===== config.mk =====
export PLATFORM = ihp-sg13g2
export DESIGN_NAME = mem_arbiter
export DESIGN_NICKNAME = d
export VERILOG_FILES = /design/src/rtl/mem_arbiter.sv
export SDC_FILE = /design/constraint.sdc
export NUM_CORES = 1
export LEC_CHECK = 0
export ABC_AREA = 1
export BUFFER_PORTS_ARGS = -buffer_cell sg13g2_buf_2
export CORE_MARGIN = 22
export CORE_UTILIZATION = 49
export CTS_CLUSTER_DIAMETER = 60
export DETAILED_ROUTE_END_ITERATION = 8
export HOLD_SLACK_MARGIN = 0.08
export PLACE_DENSITY = 0.89
export SYNTH_ARGS = -nofsm -noshare
export SYNTH_HDL_FRONTEND = slang
export SYNTH_SLANG_ARGS = --single-unit

===== constraint.sdc =====
create_clock -name clk -period 3.2 [get_ports clk]
set_input_delay 0.16 -clock clk [delete_from_list [all_inputs] [get_ports clk]]
set_output_delay 0.16 -clock clk [all_outputs]
set_load 0.005 [all_outputs]

===== src/rtl/mem_arbiter.sv =====
// Two-port arbiter serialising CPU (port 0) and secondary-master (port 1) accesses
// onto the single main-memory port, one transaction in flight, with a WAIT timeout.
package mem_arbiter_pkg;
  typedef struct packed {
    logic [31:0] addr;
    logic [31:0] data;
    logic        access_type;
    logic [1:0]  access_size;
  } mem_cmd_t;
endpackage

module mem_arbiter #(
  parameter bit          FIXED_PRIORITY = 1'b0,
  parameter int unsigned TIMEOUT_CYCLES = 64,
  parameter logic [31:0] TIMEOUT_DATA   = 32'hdead_beef
) (
  input  logic        clk,
  input  logic        rst,
  input  logic        req_mem_access_0,
  input  logic [31:0] addr_0,
  input  logic [31:0] data_in_0,
  input  logic        access_type_0,
  input  logic [1:0]  access_size_0,
  output logic        wait_for_mem_0,
  output logic [31:0] data_out_0,
  input  logic        req_mem_access_1,
  input  logic [31:0] addr_1,
  input  logic [31:0] data_in_1,
  input  logic        access_type_1,
  input  logic [1:0]  access_size_1,
  output logic        wait_for_mem_1,
  output logic [31:0] data_out_1,
  output logic        mem_req_mem_access,
  output logic [31:0] mem_addr,
  output logic [31:0] mem_data,
  output logic        mem_access_type,
  output logic [1:0]  mem_access_size,
  input  logic [31:0] mem_data_in,
  input  logic        mem_wait_for_mem,
  output logic        grant,
  output logic        timeout_err
);
  import mem_arbiter_pkg::*;

  localparam int unsigned CNT_W = $clog2(TIMEOUT_CYCLES);

  typedef enum logic [1:0] {IDLE, ISSUE, WAIT, DONE} state_t;

  state_t           state_q, state_d;
  mem_cmd_t         cmd_q, cmd_d, cmd_0, cmd_1;
  logic             mem_req_q, mem_req_d;
  logic             grant_q, grant_d;
  logic             last_grant_q, last_grant_d;
  logic [CNT_W-1:0] cnt_q, cnt_d;
  logic             terr_q, terr_d;
  logic [31:0]      dout_0_q, dout_0_d, dout_1_q, dout_1_d;
  logic             winner;
  logic             finish;
  logic [31:0]      rdata;

  assign cmd_0 = {addr_0, data_in_0, access_type_0, access_size_0};
  assign cmd_1 = {addr_1, data_in_1, access_type_1, access_size_1};

  // State and registered outputs
  always_ff @(posedge clk or posedge rst) begin
    if (rst) begin
      state_q      <= IDLE;
      cmd_q        <= '0;
      mem_req_q    <= 1'b0;
      grant_q      <= 1'b0;
      last_grant_q <= 1'b1;
      cnt_q        <= '0;
      terr_q       <= 1'b0;
      dout_0_q     <= '0;
      dout_1_q     <= '0;
    end else begin
      state_q      <= state_d;
      cmd_q        <= cmd_d;
      mem_req_q    <= mem_req_d;
      grant_q      <= grant_d;
      last_grant_q <= last_grant_d;
      cnt_q        <= cnt_d;
      terr_q       <= terr_d;
      dout_0_q     <= dout_0_d;
      dout_1_q     <= dout_1_d;
    end
  end

  // Next state; the mem request pulse is set on entry to ISSUE so it is high during ISSUE
  always_comb begin
    state_d      = state_q;
    cmd_d        = cmd_q;
    mem_req_d    = 1'b0;
    grant_d      = grant_q;
    last_grant_d = last_grant_q;
    cnt_d        = cnt_q;
    terr_d       = terr_q;
    dout_0_d     = dout_0_q;
    dout_1_d     = dout_1_q;
    winner       = 1'b0;
    finish       = 1'b0;
    rdata        = '0;
    case (state_q)
      IDLE: begin
        if (req_mem_access_0 || req_mem_access_1) begin
          if (req_mem_access_0 && req_mem_access_1)
            winner = FIXED_PRIORITY ? 1'b0 : ~last_grant_q;
          else
            winner = req_mem_access_1;
          cmd_d        = winner ? cmd_1 : cmd_0;
          grant_d      = winner;
          last_grant_d = winner;
          mem_req_d    = 1'b1;
          state_d      = ISSUE;
        end
      end
      ISSUE: begin
        cnt_d   = '0;
        state_d = WAIT;
      end
      WAIT: begin
        if (!mem_wait_for_mem) begin
          rdata  = mem_data_in;
          finish = 1'b1;
        end else if (cnt_q == CNT_W'(TIMEOUT_CYCLES - 1)) begin
          rdata  = TIMEOUT_DATA;
          terr_d = 1'b1;
          finish = 1'b1;
        end else begin
          cnt_d = cnt_q + CNT_W'(1);
        end
        if (finish) begin
          state_d = DONE;
          if (grant_q) dout_1_d = rdata;
          else         dout_0_d = rdata;
        end
      end
      DONE:    state_d = IDLE;
      default: state_d = IDLE;
    endcase
  end

  assign wait_for_mem_0 = req_mem_access_0 & ~((state_q == DONE) & ~grant_q);
  assign wait_for_mem_1 = req_mem_access_1 & ~((state_q == DONE) &  grant_q);

  assign data_out_0         = dout_0_q;
  assign data_out_1         = dout_1_q;
  assign mem_req_mem_access = mem_req_q;
  assign mem_addr           = cmd_q.addr;
  assign mem_data           = cmd_q.data;
  assign mem_access_type    = cmd_q.access_type;
  assign mem_access_size    = cmd_q.access_size;
  assign grant              = grant_q;
  assign timeout_err        = terr_q;

endmodule

==> impl_results.md <==
- Pwr Total: 0.00890 W
- Die X: 200 um
- WL Metal3: 19200 um
- Setup violators final: 0
- Max-Cap Viols: 0
- Critical path endpoint category: flip-flop
- Drt drc: 0
- Final Skew: 0.00620 ns
- Max-fanout violation count: 1
- Length of routed wiring on Metal2: 21400 um
- Antenna Nets Post-Route: 0
- Cell Chain, Critical Path: nor2_1 -> o21ai_1 -> nor2b_1 -> buf_1 -> buf_1 -> buf_1 -> nand2_1 -> nand3_1 -> dlygate4sd3_1
- Row cnt: 41
- Die height: 200 um
- Fin. Hold Viols: 0
- CORE AREA: 24100 um^2
- Worst path slowest cell: nor2b_1
- Period utilisation layout: 73.1%
- Fmax: 428 MHz
- Well Taps: 0
- Fin nets: 1449
- Cell taking the most area after synthesis: dfrbpq_1
- Metal4 Routed Length: 4770 um
- H-Tree Level Count: 5
- Initial antenna violation count: 0
- First-pass GRT wire length: 65000 um
- Dominant synthesized flop cell: dfrbpq_1
- Synth area leaders: dfrbpq_1 59%, nand2_1 16%, nand4_1 5.9%
- Top cells by count, synth: 266 x nand2_1, 143 x dfrbpq_1, 64 x nand4_1
- CP Max Fanout: 8
- Crit path DAT: 2.58 ns
- Worst-Skew Late Latency: 0.37 ns
- Power per cell area: 469 nW/um^2
- Worst Setup SP: state_q[0]$_DFFE_PP0P_
- CP Launch Type: flip-flop
- Input/output buffers: 306
- DR WL/cell: 35.3 um
- Largest net degree at the start of global routing: 17
- Comb pwr share: 31.1%
- Die area: 39900 um^2
- Post-Syn Nets: 896
- Sw Ratio: 26.8%
- Setup ws final: 0.862 ns
- Worst r2r path cells: 9
- RSZ-0062 raised after global routing: false
- Drt via density: 6.47
- Worst slew pin tran: 0.440 ns
- Post-Syn Area: 11900 um^2
- Synth warn: 1
- Reg2reg start: state_q[0]$_DFFE_PP0P_
- Vias in the first global route: 7980
- Hold Slack: 0.114 ns
- FF-to-FF setup slack: 0.86 ns
- Num CTS Buffers: 49
- Post_cts resized: 0
- Power Internal: 0.00651 W
- Post-DP HPWL: 26900 um
- Pre-antenna DRT Iters: 5
- Sequential power share: 44.3%
- Post-synth top area share: 58.9%
- Post-route minimum period: 2.34 ns
- Longest Clk Path Bufs: 3
- Util after Layout: 78.6%
- Most common cell on crit path: buf_1
- WS Path Type: flip-flop to flip-flop
- Part of the Yosys area used for sequential elements: 58.9%
- Failing checks: fanout limit
- DRT iter0 DRCs: 986
- Initial core utilization: 49.4%
- Clk pwr share: 24.6%
- GRT overflow: 0
- Fill cells: 806
- Root Buffer: buf_8
- CTS tree: done
- Setup TNS Final: 0 ns
- Slew HR: 82.5%
- RePlAce Congestion: 0.653
- WP data required: 3.44 ns
- Max incr delay on CP: 0.41 ns
- Placement Setup Slack: 1.49 ns
- Cells after Synth: 725
- DR vias: 8348
- Yosys cell types: 20
- Worst Setup EP: mem_addr[15]$_DFFE_PP0P_
- Leak: 544 nW
- Max-slew violations: 0
- N_diodes: 0
- Sw power: 0.00238 W
- Layout cell share with drive strength beyond 1: 27.8%
- Run status: finished, violations left
- Worst-path clk slew: 0.03 ns
- Syn avg cell area: 16.4 um^2
- Cell with the most instances after synthesis: nand2_1
- Layout area overhead: 59.3%
- Total GRT Usage: 14.9%
- Total wire length: 45500 um
- Reg-to-Reg End: mem_addr[15]$_DFFE_PP0P_
- Hold Path Class: input pin to flip-flop
- CTS Sinks: 143
- # IOs: 307
- Peak VDD IR: 0.00576 V
- Register bit total from synthesis: 143
==> what timing repair did <==
action	4_1_cts	5_1_grt
setup buffers	0	0
endpoints found under the hold margin	112	0
hold buffers	160	0
==> metal layers <==
metal   vias to the layer above  part of all wire, %  track usage, %
Metal3                      676                   42            21.6
Metal1                     3644                    -               -
Metal4                       24                   10            1.96
Metal2                     4004                   47            38.0
Metal5                        -                 0.34           0.106
==> power by group through the flow <==
stage | combinational (W) | sequential, W | clock, W
6_report | 0.00277 | 0.00394 | 0.00219
5_1_grt | 0.00295 | 0.00398 | 0.00227
4_1_cts | 0.00256 | 0.00388 | 0.00216
3_5_place_dp | 0.00190 | 0.00388 | 0
3_3_place_gp | 0.00183 | 0.00387 | 0
2_1_floorplan | 0.000898 | 0.00384 | 0
==> flip-flops by register name, summed over array words and instances, names as in the netlist, 2 cells and up <==
signal	count
state_q	2
mem_access_size	2
data_out_1	32
data_out_0	32
mem_addr	32
mem_data	32
cnt_q	6
==> stage by stage <==
step,std cells,instance area [um^2]
finish,1291,19000
global route,1291,19000
CTS,1291,19000
detailed placement,1067,14800
global placement,1067,14800
floorplan,725,11900
==> critical path, delay by kind of cell, from the launching register on <==
family                 cells  cell delay (ns)
AOI/OAI and AO/OA          1             0.24
DFF                        1             0.19
buffers and inverters      4             1.07
and+or+nand+nor            4             0.72
==> area by class of cell <==
class,instances,area (um^2),share of cell area (%)
Sequential cell,143,7010,37.0
Multi-Input combinational cell,484,4080,21.5
Clock inverter,15,81.6,0.431
Clock buffer,49,1500,7.94
Timing Repair Buffer,559,6060,32.0
Inverter,41,225,1.19
==> worst min path at each step <==
stage / start / endpoint / cells past startpoint
after floorplan: cnt_q[5]$_DFFE_PP0P_ / cnt_q[5]$_DFFE_PP0P_ / 2
after global placement: data_out_0[12]$_DFFE_PP0P_ / data_out_0[12]$_DFFE_PP0P_ / 2
after detailed placement: data_out_0[11]$_DFFE_PP0P_ / data_out_0[11]$_DFFE_PP0P_ / 2
after CTS: mem_data_in[27] / data_out_0[27]$_DFFE_PP0P_ / 4
after global routing: mem_data_in[7] / data_out_1[7]$_DFFE_PP0P_ / 4
final: mem_data_in[27] / data_out_0[27]$_DFFE_PP0P_ / 4
==> cell families (layout without fill, tap and decap cells) <==
logic type / after synthesis / count (layout) / synth area share (%)
compound gates: 62 / 62 / 5.21
buf+inv: 98 / 664 / 6.89
flops: 143 / 143 / 58.9
simple gates: 422 / 422 / 29.0
==> placed cells by master (no fill, tap or decap), types with 16 or more instances in the layout <==
| cell | n |
|---|---|
| a22oi_1 | 26 |
| buf_1 | 93 |
| buf_16 | 16 |
| buf_2 | 306 |
| buf_8 | 33 |
| dfrbpq_1 | 143 |
| dlygate4sd3_1 | 160 |
| inv_1 | 55 |
| nand2_1 | 266 |
| nand2b_1 | 24 |
| nand3_1 | 50 |
| nand4_1 | 64 |
| o21ai_1 | 30 |
Power figures use the tool's default switching activity.
